===== src/rtl/mem_init_engine.sv =====
// mem_init_engine
//   Sequentially writes every RAM location 0 .. DEPTH-1 with a mode-selected
//   pattern. The RAM port is shared through an arbiter: an access completes
//   only on an edge where grant=1, otherwise the block holds every output.
//
//   Patterns (mod 2^DATA_W, address zero-extended or truncated to DATA_W):
//     mode 0 : index
//     mode 1 : base
//     mode 2 : base + index*step, built with a running accumulator
//     mode 3 : DEPTH-1-index
//
//   Optional read-back check, enabled by defining MEM_INIT_VERIFY_EN:
//   after the fill the block sweeps the RAM again with rden and compares
//   q (one-cycle read latency) against the expected pattern. Without the
//   macro, rden/verify_err/err_addr are tied to 0 and q is ignored.
//
// Ports
//   clk, reset_n        clock (rising edge), asynchronous active-low reset
//   start, start_over   begin a pass (IDLE/DONE only) / synchronous abort
//   mode, base, step    pattern controls, latched when start is accepted
//   grant               arbiter grant for the current access
//   q                   RAM read data (verify only)
//   address, data       RAM address / write data
//   wren, rden          write / read request
//   busy, done_flag     pass in progress / pass finished
//   verify_err,err_addr sticky mismatch flag / first mismatching address
module mem_init_engine #(
  parameter int ADDR_W = 8,
  parameter int DATA_W = 8,
  parameter int DEPTH  = 256
) (
  input  logic              clk,
  input  logic              reset_n,
  input  logic              start,
  input  logic              start_over,
  input  logic [1:0]        mode,
  input  logic [DATA_W-1:0] base,
  input  logic [DATA_W-1:0] step,
  input  logic              grant,
  input  logic [DATA_W-1:0] q,
  output logic [ADDR_W-1:0] address,
  output logic [DATA_W-1:0] data,
  output logic              wren,
  output logic              rden,
  output logic              busy,
  output logic              done_flag,
  output logic              verify_err,
  output logic [ADDR_W-1:0] err_addr
);

  typedef enum logic [2:0] {S_IDLE, S_FILL, S_VERIFY, S_DRAIN, S_DONE} state_t;

  localparam logic [ADDR_W-1:0] LAST_IDX = ADDR_W'(DEPTH - 1);

  state_t            state_q, state_d;
  logic [ADDR_W-1:0] idx_q, idx_d;
  logic [DATA_W-1:0] acc_q, acc_d;   // base + idx*step for mode 2
  logic [1:0]        mode_q, mode_d;
  logic [DATA_W-1:0] base_q, base_d;
  logic [DATA_W-1:0] step_q, step_d;
  logic [DATA_W-1:0] pattern;

`ifdef MEM_INIT_VERIFY_EN
  logic              verify_err_q, verify_err_d;
  logic [ADDR_W-1:0] err_addr_q, err_addr_d;
  // One-stage compare pipeline: the expected value and address of a granted
  // read wait here for the RAM data that arrives a cycle later.
  logic              cmp_vld_q, cmp_vld_d;
  logic [DATA_W-1:0] cmp_exp_q, cmp_exp_d;
  logic [ADDR_W-1:0] cmp_addr_q, cmp_addr_d;

  assign verify_err = verify_err_q;
  assign err_addr   = err_addr_q;
`else
  logic unused_q;
  assign unused_q   = ^q;
  assign verify_err = 1'b0;
  assign err_addr   = '0;
`endif

  always_comb begin
    case (mode_q)
      2'd0:    pattern = DATA_W'(idx_q);
      2'd1:    pattern = base_q;
      2'd2:    pattern = acc_q;
      default: pattern = DATA_W'(LAST_IDX - idx_q);
    endcase
  end

  always_comb begin
    state_d   = state_q;
    idx_d     = idx_q;
    acc_d     = acc_q;
    mode_d    = mode_q;
    base_d    = base_q;
    step_d    = step_q;
    address   = '0;
    data      = '0;
    wren      = 1'b0;
    rden      = 1'b0;
    busy      = 1'b0;
    done_flag = 1'b0;
`ifdef MEM_INIT_VERIFY_EN
    verify_err_d = verify_err_q;
    err_addr_d   = err_addr_q;
    cmp_vld_d    = 1'b0;
    cmp_exp_d    = cmp_exp_q;
    cmp_addr_d   = cmp_addr_q;
    // Only the first mismatch records its address.
    if (cmp_vld_q && (q != cmp_exp_q) && !verify_err_q) begin
      verify_err_d = 1'b1;
      err_addr_d   = cmp_addr_q;
    end
`endif

    case (state_q)
      S_FILL: begin
        busy    = 1'b1;
        wren    = 1'b1;
        address = idx_q;
        data    = pattern;
        if (grant) begin
          acc_d = acc_q + step_q;
          if (idx_q == LAST_IDX) begin
            idx_d = '0;
            acc_d = base_q;  // rewind so the read-back sweep regenerates the pattern
`ifdef MEM_INIT_VERIFY_EN
            state_d = S_VERIFY;
`else
            state_d = S_DONE;
`endif
          end else begin
            idx_d = idx_q + ADDR_W'(1);
          end
        end
      end
`ifdef MEM_INIT_VERIFY_EN
      S_VERIFY: begin
        busy    = 1'b1;
        rden    = 1'b1;
        address = idx_q;
        if (grant) begin
          cmp_vld_d  = 1'b1;
          cmp_exp_d  = pattern;
          cmp_addr_d = idx_q;
          acc_d      = acc_q + step_q;
          if (idx_q == LAST_IDX) begin
            idx_d   = '0;
            state_d = S_DRAIN;
          end else begin
            idx_d = idx_q + ADDR_W'(1);
          end
        end
      end
      S_DRAIN: begin
        // Waits for the data of the last read; no RAM access, grant ignored.
        busy    = 1'b1;
        state_d = S_DONE;
      end
`endif
      default: begin  // S_IDLE, S_DONE
        done_flag = (state_q == S_DONE);
        if (start) begin
          state_d = S_FILL;
          idx_d   = '0;
          acc_d   = base;
          mode_d  = mode;
          base_d  = base;
          step_d  = step;
`ifdef MEM_INIT_VERIFY_EN
          verify_err_d = 1'b0;
          err_addr_d   = '0;
`endif
        end
      end
    endcase

    // Abort wins over everything, including a start on the same edge.
    if (start_over) begin
      state_d = S_IDLE;
      idx_d   = '0;
`ifdef MEM_INIT_VERIFY_EN
      verify_err_d = 1'b0;
      err_addr_d   = '0;
      cmp_vld_d    = 1'b0;
`endif
    end
  end

  always_ff @(posedge clk or negedge reset_n) begin
    if (!reset_n) begin
      state_q <= S_IDLE;
      idx_q   <= '0;
      acc_q   <= '0;
      mode_q  <= '0;
      base_q  <= '0;
      step_q  <= '0;
`ifdef MEM_INIT_VERIFY_EN
      verify_err_q <= 1'b0;
      err_addr_q   <= '0;
      cmp_vld_q    <= 1'b0;
      cmp_exp_q    <= '0;
      cmp_addr_q   <= '0;
`endif
    end else begin
      state_q <= state_d;
      idx_q   <= idx_d;
      acc_q   <= acc_d;
      mode_q  <= mode_d;
      base_q  <= base_d;
      step_q  <= step_d;
`ifdef MEM_INIT_VERIFY_EN
      verify_err_q <= verify_err_d;
      err_addr_q   <= err_addr_d;
      cmp_vld_q    <= cmp_vld_d;
      cmp_exp_q    <= cmp_exp_d;
      cmp_addr_q   <= cmp_addr_d;
`endif
    end
  end

endmodule


===== config.mk =====
export PLATFORM = asap7
export DESIGN_NAME = mem_init_engine
export DESIGN_NICKNAME = d
export VERILOG_FILES = /design/src/rtl/mem_init_engine.sv
export SDC_FILE = /design/constraint.sdc
export NUM_CORES = 1
export LEC_CHECK = 0
export CELL_PAD_IN_SITES_DETAIL_PLACEMENT = 1
export CELL_PAD_IN_SITES_GLOBAL_PLACEMENT = 2
export CORE_ASPECT_RATIO = 1.2
export CORE_MARGIN = 1.2
export CORE_UTILIZATION = 41
export CORNER = TC
export DETAILED_ROUTE_END_ITERATION = 12
export DONT_BUFFER_PORTS = 1
export PLACE_DENSITY = 0.91
export SLEW_MARGIN = 10
export SYNTH_ARGS = -nofsm -noshare
export SYNTH_HDL_FRONTEND = slang
export SYNTH_SLANG_ARGS = --single-unit

===== constraint.sdc =====
# times in ps, capacitances in fF
create_clock -name clk -period 350 [get_ports clk]
set_input_delay 0 -clock clk [delete_from_list [all_inputs] [get_ports clk]]
set_output_delay 0 -clock clk [all_outputs]
set_load 5 [all_outputs]

==> results of run 1 <==
-- flip-flops by register name (all words and copies together), names as in the netlist --
name	cells
mode_q	2
acc_q	8
step_q	8
state_q	2
base_q	8
idx_q	8
-- what timing repair did --
action                                  in CTS  in global routing
hold buffers                                89                  2
endpoints found under the setup margin       0                  0
endpoints found under the hold margin       70                  2
-- per-layer routing --
metal  track usage (%)  wire length, um  up-vias
M7                   0                0        -
M6                   0                0        0
M5                2.50               30        0
M4                2.01               62       34
M3                19.4              514      155
M2                16.8              328     1677
M1                   -                -     1158
-- worst max-delay path by stage --
stage               depth (start not counted)       end  startpoint  slack, ps
global route                                5  acc_q[4]  state_q[0]          5
floorplan                                   8  acc_q[6]    acc_q[0]         24
finish                                      5  acc_q[4]  state_q[0]         18
CTS                                         5  acc_q[4]  state_q[0]         20
global placement                            8  acc_q[6]    acc_q[1]         29
detailed placement                          8  acc_q[6]    acc_q[1]         24
-- placed cells by master (no fill, tap or decap), types with 7 or more instances in the layout --
cell type,instances
AO21x1_ASAP7_75t_R,29
OA211x2_ASAP7_75t_R,23
AND2x2_ASAP7_75t_R,20
BUFx2_ASAP7_75t_R,96
AND3x1_ASAP7_75t_R,10
OR3x1_ASAP7_75t_R,7
TIEHIx1_ASAP7_75t_R,36
INVx1_ASAP7_75t_R,20
OA21x2_ASAP7_75t_R,9
BUFx3_ASAP7_75t_R,15
NOR2x1_ASAP7_75t_R,20
AOI21x1_ASAP7_75t_R,8
DFFASRHQNx1_ASAP7_75t_R,36
OR2x2_ASAP7_75t_R,8
TIELOx1_ASAP7_75t_R,10
NAND2x1_ASAP7_75t_R,14
-- synth_stat cells (all sizes together), types with 3 or more instances --
| cell type | count |
|---|---|
| XOR2 | 4 |
| OR3 | 7 |
| OA21 | 9 |
| AO32 | 3 |
| MAJ | 3 |
| AO21 | 29 |
| BUF | 25 |
| AO221 | 3 |
| NOR2 | 20 |
| AOI21 | 8 |
| INV | 21 |
| DFFASRHQN | 36 |
| OA211 | 23 |
| NAND2 | 14 |
| XNOR2 | 9 |
| OAI21 | 6 |
| AND2 | 21 |
| AOI211 | 6 |
| OR2 | 8 |
| AND3 | 10 |
-- power breakdown --
| group | internal, mW | switching (mW) | total (mW) |
|---|---|---|---|
| clock network | 0.0478 | 0.0411 | 0.0889 |
| logic | 0.119 | 0.101 | 0.220 |
| registers | 0.121 | 0.0247 | 0.145 |
-- worst max-delay path, delay by kind of cell, from the launching register on --
kind | cells | cell delay, ps
and+or+nand+nor | 2 | 141
DFF | 1 | 74
AOI/OAI and AO/OA | 1 | 47
buffers and inverters | 2 | 49
-- cell families after synthesis --
logic type               after synthesis  share of synthesized area, %
flip-flops                            36                          36.7
AND/OR/NAND/NOR                       83                          19.9
XOR/XNOR                              13                          5.73
adder cells (fa/ha/maj)                4                          1.61
AO/OA/AOI/OAI                         92                          28.3
other                                  2                         0.236
buffers and inverters                 46                          7.54
-- layout make-up --
cell class | instances | share of cell area [%]
clock buffer | 8 | 1.96
inverter | 21 | 1.93
multi-input combinational | 192 | 42.7
sequential | 36 | 28.3
tap | 76 | 4.59
tie | 46 | 4.17
timing repair buffer | 106 | 16.5
==> results_dict.tcl, run 1 <==
set metrics [dict create \
    layout.cell_area.non_filler_um2 48.3 \
    timing.slew.headroom_pct 47.2 \
    critical_path_peak_fanout 28 \
    insertion_delay_ps 54 \
    layout.cells.non_filler 485 \
    outcome "finished clean" \
    synth.yosys.seq_area_share_pct 36.7 \
    wirelength_um 936 \
    r2r_cells 5 \
    fmaxAchievable_mhz 3010 \
    gr-total-overflow 0 \
    place_worst_setup_slack_ps 23.6 \
    via_count 3024 \
    drive_gt1_share_pct 46.9 \
    synthDistinctLibCells 34 \
    drc_errors 0 \
    post-synth-top-area-cell "DFFASRHQNx1_ASAP7_75t_R" \
    grt_first_pass_wirelength_um 1520 \
    synth_warnings 1 \
    worst-r2r-setup-slack_ps 18 \
    p_leak_nw 33.3 \
    synth_area_leaders "DFFASRHQNx1_ASAP7_75t_R, OA211x2_ASAP7_75t_R, AO21x1_ASAP7_75t_R" \
    postSynthCellCount 276 \
    post_cts_clock_slew_at_the_launch_and_capture_registers_of_the_worst_setup_and_hold_paths_ps 33 \
    timing.critical_path.from_type "flip-flop" \
    hpwl_um 628 \
    number_of_global_route_vias_before_repair 3000 \
    layout.core_utilization_pct 54.5 \
    number_of_buffers_added_by_the_clock_tree_synthesis_step 5 \
    finalMaxSlewViolations 0 \
    grt_setup_unrepaired "no" \
    worst-setup-path-type "reg2reg" \
    worstSetupEndpointType "flip-flop" \
    placed_cells 386 \
    timing.hold.worst_path_depth 4 \
    dpl_cell_area_um2 40.7 \
    htree_levels 2 \
    worstReg2RegStart "state_q[0]" \
    worst_hold_slack_ps 4.01 \
    min_path_type "in2reg" \
    crit_path_max_incr_delay_ps 84 \
    flow.area_growth_from_synthesis_pct 30.1 \
    async_flop_share_pct 100 \
    die-height_um 12.8 \
    routed_via_density 6.24 \
    ios 60 \
    ys_seq_elements 36 \
    clock_tree.root_cell "BUFx2_ASAP7_75t_R" \
    multi_input_area_um2 20.6 \
    rows 38 \
    postCtsResizedCells 0 \
    grtUsageTotal_pct 8.45 \
    design.die.area_um2 142 \
    sequential_cell_area_um2 13.6 \
    synth_area_um2 37.1 \
    setup-violations-final 0 \
    synth_top_cell_area_share_pct 36.7 \
    final_hold_viol_count 0 \
    min_period_over_period_pct 95.0 \
    drv.max_cap_violation_count 0 \
    tritoncts_num_sinks 36 \
    hold_path_end "acc_q[6]" \
    finalWorstPathRequiredPeriod_ps 332 \
    initialDrtViolationCount 64 \
    min_from "start" \
    tightest_slew_ps 169 \
    cts_tree "done" \
    total_power_uw 455 \
    final_nets 440 \
    power.density_nw_per_um2 9410 \
    wl_per_cell_um 1.93 \
    final_antenna_violating_net_count 0 \
    coreArea_um2 88.6 \
    initial_core_utilization_pct 41.9 \
    tns_ps 0 \
    crit_path_cell_trace "INVx1 -> NAND2x1 -> AND2x2 -> AO221x1 -> BUFx2" \
    chipWidth_um 11.1 \
    grt_max_degree 37 \
    antenna_cells_inserted 0 \
    number_of_iterations_in_the_first_detailed_routing_pass 3 \
    n_fill_cell 662 \
    timing.clock.skew_ps 5.66 \
    critPathRequiredTime_ps 390 \
    post-route-worst-setup-slack_ps 17.5 \
    io_buffer_count 0 \
    postCtsSetupBuffers 0 \
    place_congestion 0.553 \
    cp.arrival_ps 372 \
    highest_ir_drop_seen_on_vdd_uv 2480 \
    max-clock-path-buffers 2 \
    ys.flop_type "DFFASRHQNx1_ASAP7_75t_R" \
    r2r_end "acc_q[4]" \
    cp_slowest_cell "AND2x2_ASAP7_75t_R" \
    synth_area_per_cell_um2 0.135 \
]
No activity file was read; power rests on OpenSTA's default activity.
==> run 2, diff against run 1 <==
- ABC_AREA: unset -> 1
- CORE_UTILIZATION: 41 -> 40
==> run 2 against run 1 <==
  * Sequential power down 6%
  * Global-route usage shrank 0.77 points
  * Via count is 4.3% higher
  * Utilization fell by 2.0 points
  * Final cell count rose by 7.6%
  * Largest power group unchanged
  * Highest routed layer unchanged
  * Clock skew up 0.81 ps
  * Synthesized area rose by 5.7%
  * Worst setup slack gained 24 ps
==> results_dict.tcl, run 2 <==
set metrics [dict create \
    finalMaxSlewViolations 0 \
    layout.cell_area.non_filler_um2 49.5 \
    post_cts_clock_slew_at_the_launch_and_capture_registers_of_the_worst_setup_and_hold_paths_ps 34 \
    layout.core_utilization_pct 52.5 \
    mostFrequentLayoutCell "BUFx2_ASAP7_75t_R" \
    tns_ps 0 \
    min_period_over_period_pct 88.2 \
    total_power_uw 423 \
    post-synth-top-area-cell "DFFASRHQNx1_ASAP7_75t_R" \
    multi_input_area_um2 21.6 \
    routed_via_density 6.04 \
    final_nets 475 \
    timing.critical_path.from_type "flip-flop" \
    wl_per_cell_um 1.82 \
    timing.slew.headroom_pct 48.8 \
    final_hold_viol_count 0 \
    ios 60 \
    flow.area_growth_from_synthesis_pct 26.1 \
    async_flop_share_pct 100 \
    antenna_cells_inserted 0 \
    ys.flop_type "DFFASRHQNx1_ASAP7_75t_R" \
    timing.clock.skew_ps 6.47 \
    wirelength_um 951 \
    number_of_global_route_vias_before_repair 3104 \
    synth_area_um2 39.3 \
    postSynthCellCount 320 \
    drv.max_cap_violation_count 0 \
    initial_core_utilization_pct 41.6 \
    dpl_cell_area_um2 42.6 \
    place_congestion 0.521 \
    clock_tree.root_cell "BUFx2_ASAP7_75t_R" \
    worstReg2RegStart "state_q[2]" \
    synth_area_per_cell_um2 0.123 \
    min_path_type "in2reg" \
    worstSetupEndpointType "output pin" \
    htree_levels 2 \
    power.density_nw_per_um2 8540 \
    rows 39 \
    insertion_delay_ps 55 \
    synth_warnings 1 \
    synthDistinctLibCells 31 \
    grt_setup_unrepaired "no" \
    number_of_iterations_in_the_first_detailed_routing_pass 3 \
    tritoncts_num_sinks 36 \
    postCtsResizedCells 0 \
    ys_seq_elements 36 \
    cts_tree "done" \
    final_antenna_violating_net_count 0 \
    cp_slowest_cell "DFFASRHQNx1_ASAP7_75t_R" \
    initialDrtViolationCount 34 \
    synth.yosys.seq_area_share_pct 34.8 \
    p_leak_nw 33.4 \
    synthMostInstantiatedCell "INVx1_ASAP7_75t_R" \
    worst_setup_path_startpoint "state_q[0]" \
    chipWidth_um 11.4 \
    min_from "start_over" \
    layout.cells.non_filler 522 \
    io_buffer_count 0 \
    tightest_slew_ps 164 \
    synth_top_cell_area_share_pct 34.8 \
    placed_cells 429 \
    gr-total-overflow 0 \
    layout.cells.most_common_list "BUFx2_ASAP7_75t_R, INVx1_ASAP7_75t_R, DFFASRHQNx1_ASAP7_75t_R, TIEHIx1_ASAP7_75t_R, AO21x1_ASAP7_75t_R" \
    crit_path_cell_trace "INVx2 -> NAND2x2 -> INVx1 -> BUFx3 -> OA21x2" \
    most_common_library_cells_after_synthesis "INVx1_ASAP7_75t_R, DFFASRHQNx1_ASAP7_75t_R, AO21x1_ASAP7_75t_R, NOR2x1_ASAP7_75t_R, NAND2x1_ASAP7_75t_R" \
    number_of_buffers_added_by_the_clock_tree_synthesis_step 5 \
    setup-violations-final 0 \
    drive_gt1_share_pct 33.1 \
    grt_max_degree 37 \
    coreArea_um2 94.4 \
    max-clock-path-buffers 2 \
    design.die.area_um2 152 \
    finalWorstPathRequiredPeriod_ps 309 \
    drc_errors 0 \
    cp.arrival_ps 309 \
    grt_first_pass_wirelength_um 1510 \
    worst-setup-path-type "reg2out" \
    hpwl_um 679 \
    n_fill_cell 757 \
    via_count 3153 \
    sequential_cell_area_um2 13.6 \
    grtUsageTotal_pct 7.68 \
    highest_ir_drop_seen_on_vdd_uv 2110 \
    synth_area_leaders "DFFASRHQNx1_ASAP7_75t_R, AO21x1_ASAP7_75t_R, NOR2x1_ASAP7_75t_R" \
    critPathRequiredTime_ps 350 \
    outcome "finished clean" \
    critical_path_peak_fanout 10 \
    fmaxAchievable_mhz 3240 \
    die-height_um 13.3 \
    crit_path_max_incr_delay_ps 74 \
]
[run 2: worst max-delay path: cells and delay by family, from the launching register on]
family / cells / cell delay [ps]
AO/OA/AOI/OAI: 1 / 40
buffers and inverters: 3 / 121
AND/OR/NAND/NOR: 1 / 13
flip-flops: 1 / 74
[run 2: logic make-up (layout without fill, tap and decap cells)]
family	Yosys count	after routing	synth area share, %
AOI/OAI and AO/OA	93	93	25.7
xor gates and xnor gates	8	8	3.27
adders and majority gates	1	1	0.520
buffers and inverters	73	153	10.1
DFF	36	36	34.8
other	2	46	0.223
and+or+nand+nor	107	107	25.4
[run 2: worst paths after layout]
| kind | to | slack, ps | cells past startpoint |
|---|---|---|---|
| setup / recovery | data[5] | 41 | 5 |
| hold / removal | state_q[0] | 3 | 5 |
| setup reg to reg | idx_q[6] | 43 | 9 |
| hold reg to reg | state_q[2] | 69 | 1 |
| max in group asynchronous | acc_q[6] | 308 | 3 |
| min in group asynchronous | mode_q[1] | 7 | 3 |
[run 2: cell type report]
type,count,area share [%]
clock buffers,8,1.38
multi-input cells,209,43.5
tie cells,46,4.06
flip-flops and latches,36,27.6
well taps,78,4.59
inverters,49,4.42
repair buffers,96,14.5
[run 2: per-stage QoR]
stage	hold WS, ps	worst slack, ps
floorplan	-21.2	71.2
global placement	-20.3	54.0
detailed placement	-20.3	49.8
CTS	0.687	41.1
global route	1.78	28.0
finish	2.63	41.3
[run 2: per-layer routing]
layer	part of all wire, %	wire, um	GRT usage [%]
M3	56	530	18.2
M6	0	0	0
M5	4.2	40	2.56
M2	33	314	13.8
M7	0	0	0
M4	6.9	66	2.38
[run 2: what timing repair did]
item / CTS / global route
setup endpoints to repair: 0 / 0
hold buffers: 85 / 0
setup buffers: 0 / 0
endpoints found under the hold margin: 72 / 0
[run 2: where the power goes]
group | internal, mW | switching (mW) | total [mW]
registers | 0.115 | 0.0220 | 0.137
clock network | 0.0296 | 0.0416 | 0.0712
logic | 0.0964 | 0.118 | 0.215
total | 0.241 | 0.182 | 0.423
==> run 3, diff against run 2 <==
==> constraint.sdc (replaced) <==
# times in ps, capacitances in fF
create_clock -name clk -period 350 [get_ports clk]
set_input_delay 0 -clock clk [delete_from_list [all_inputs] [get_ports clk]]
set_output_delay 0 -clock clk [all_outputs]
set_load 2 [all_outputs]
==> run 3 against run 2 <==
  * Utilization grew 0.077 points
  * Final area grew 0.15%
  * Critical path type is now reg2reg
  * Critical path depth is 4 higher
  * Fmax up 0.60%
  * Critical endpoint is now idx_q[6]
  * Total power down 1.5%
==> results_dict.tcl, run 3 (synthesis gave the netlist of run 2 again) <==
set metrics [dict create \
    outcome "finished clean" \
    m3_wire_len_um 552 \
    setup-violations-final 0 \
    finalWorstPathRequiredPeriod_ps 307 \
    timing.clock.skew_ps 4.50 \
    layout.cells.non_filler 523 \
    post-route-worst-setup-slack_ps 43.1 \
    hpwl_um 679 \
    drc_errors 0 \
    ios 60 \
    insertion_delay_ps 53 \
    grt_max_degree 37 \
    tightest_slew_ps 163 \
    wl_per_cell_um 1.86 \
    p_leak_nw 33.5 \
    min_period_over_period_pct 87.7 \
    antenna_cells_inserted 0 \
    place_worst_setup_slack_ps 47.5 \
    mostFrequentLayoutCell "BUFx2_ASAP7_75t_R" \
    layout.cells.most_common_list "BUFx2_ASAP7_75t_R, INVx1_ASAP7_75t_R, DFFASRHQNx1_ASAP7_75t_R, TIEHIx1_ASAP7_75t_R, AO21x1_ASAP7_75t_R" \
    power.density_nw_per_um2 8400 \
    critical_path_peak_fanout 16 \
    coreArea_um2 94.4 \
    wl_m4_um 64 \
    worstSetupEndpointType "flip-flop" \
    initial_core_utilization_pct 41.6 \
    drv.max_cap_violation_count 0 \
    gr-total-overflow 0 \
    worst-setup-path-type "reg2reg" \
    fmaxAchievable_mhz 3260 \
    grt_first_pass_wirelength_um 1560 \
    initialDrtViolationCount 31 \
    postCtsResizedCells 0 \
    drive_gt1_share_pct 33.3 \
    wirelength_um 971 \
    via_count 3159 \
    chipWidth_um 11.4 \
    io_buffer_count 0 \
    finalMaxSlewViolations 0 \
    flow.area_growth_from_synthesis_pct 26.3 \
    rows 39 \
    number_of_iterations_in_the_first_detailed_routing_pass 4 \
    die-height_um 13.3 \
    timing.critical_path.from_type "flip-flop" \
    number_of_buffers_added_by_the_clock_tree_synthesis_step 5 \
    m2_length_um 316 \
    final_antenna_violating_net_count 0 \
    critPathRequiredTime_ps 387 \
    tritoncts_num_sinks 36 \
    post_cts_clock_slew_at_the_launch_and_capture_registers_of_the_worst_setup_and_hold_paths_ps 33 \
    place_congestion 0.553 \
    design.die.area_um2 152 \
    placed_cells 429 \
    layout.cell_area.non_filler_um2 49.6 \
    highest_ir_drop_seen_on_vdd_uv 2250 \
    final_hold_viol_count 0 \
    cp.arrival_ps 343 \
    htree_levels 2 \
    routed_via_density 6.04 \
    dpl_cell_area_um2 42.6 \
    clock_tree.root_cell "BUFx2_ASAP7_75t_R" \
    min_path_type "in2reg" \
    grtUsageTotal_pct 7.88 \
    max-clock-path-buffers 2 \
    cts_tree "done" \
    r2r_cells 9 \
    tns_ps 0 \
    grt_setup_unrepaired "no" \
    timing.slew.headroom_pct 49.1 \
    number_of_global_route_vias_before_repair 3217 \
    final_nets 476 \
    timing.hold.worst_path_depth 5 \
]
[run 3: cell types whose count changed in the layout (fill, tap and decap cells not counted)]
cell | before | now
BUFx2_ASAP7_75t_R | 92 | 93
[run 3: final cells by class]
type	count	area (um2)
inverter	49	2.19
timing repair buffer	97	7.23
sequential	36	13.6
multi-input combinational	209	21.6
tap	78	2.27
tie	46	2.01
clock buffer	8	0.685
fill	741	44.8
[run 3: critical path: stages, from the launching register on]
cell                     delay, ps
DFFASRHQNx1_ASAP7_75t_R         85
NAND2x2_ASAP7_75t_R             27
AND2x4_ASAP7_75t_R              39
NOR2x2_ASAP7_75t_R              21
NAND2x2_ASAP7_75t_R             28
NAND2x2_ASAP7_75t_R             20
NOR2x2_ASAP7_75t_R              16
INVx2_ASAP7_75t_R               10
NAND2x1_ASAP7_75t_R             10
AND3x2_ASAP7_75t_R              30
[run 3: where the power goes]
| group | leakage (nW) | internal [mW] | switching [mW] | total, mW |
|---|---|---|---|---|
| Combinational | 26.8 | 0.0961 | 0.113 | 0.209 |
| Clock | 0.716 | 0.0296 | 0.0412 | 0.0708 |
| Sequential | 5.98 | 0.115 | 0.0218 | 0.137 |
[run 3: stage by stage]
step,hold slack [ps],utilization [%],power [mW]
global placement,-20.3,45.2,0.317
finish,4.18,52.5,0.417
floorplan,-21.2,-,0.305
global route,2.86,52.5,0.434
detailed placement,-20.4,45.2,0.319
CTS,2.32,52.5,0.416
[run 3: routing by layer]
metal | share of wire (%) | GRT usage, %
M2 | 33 | 13.9
M3 | 57 | 19.5
M4 | 6.6 | 2.20
M5 | 3.8 | 2.11
M6 | 0 | 0
M7 | 0 | 0
[run 3: worst paths after layout]
| kind | startpoint | end | slack [ps] |
|---|---|---|---|
| max in group asynchronous | reset_n | mode_q[1] | 309 |
| min in group asynchronous | reset_n | acc_q[3] | 8 |
| setup / recovery | state_q[2] | idx_q[6] | 43 |
| hold reg to reg | state_q[2] | state_q[2] | 70 |
| hold / removal | start_over | state_q[0] | 4 |
| setup reg to reg | state_q[2] | idx_q[6] | 43 |
[run 3: timing repair]
action,CTS,global route
hold buffers,86,0
hold endpoints to repair,72,0
setup buffers,0,0
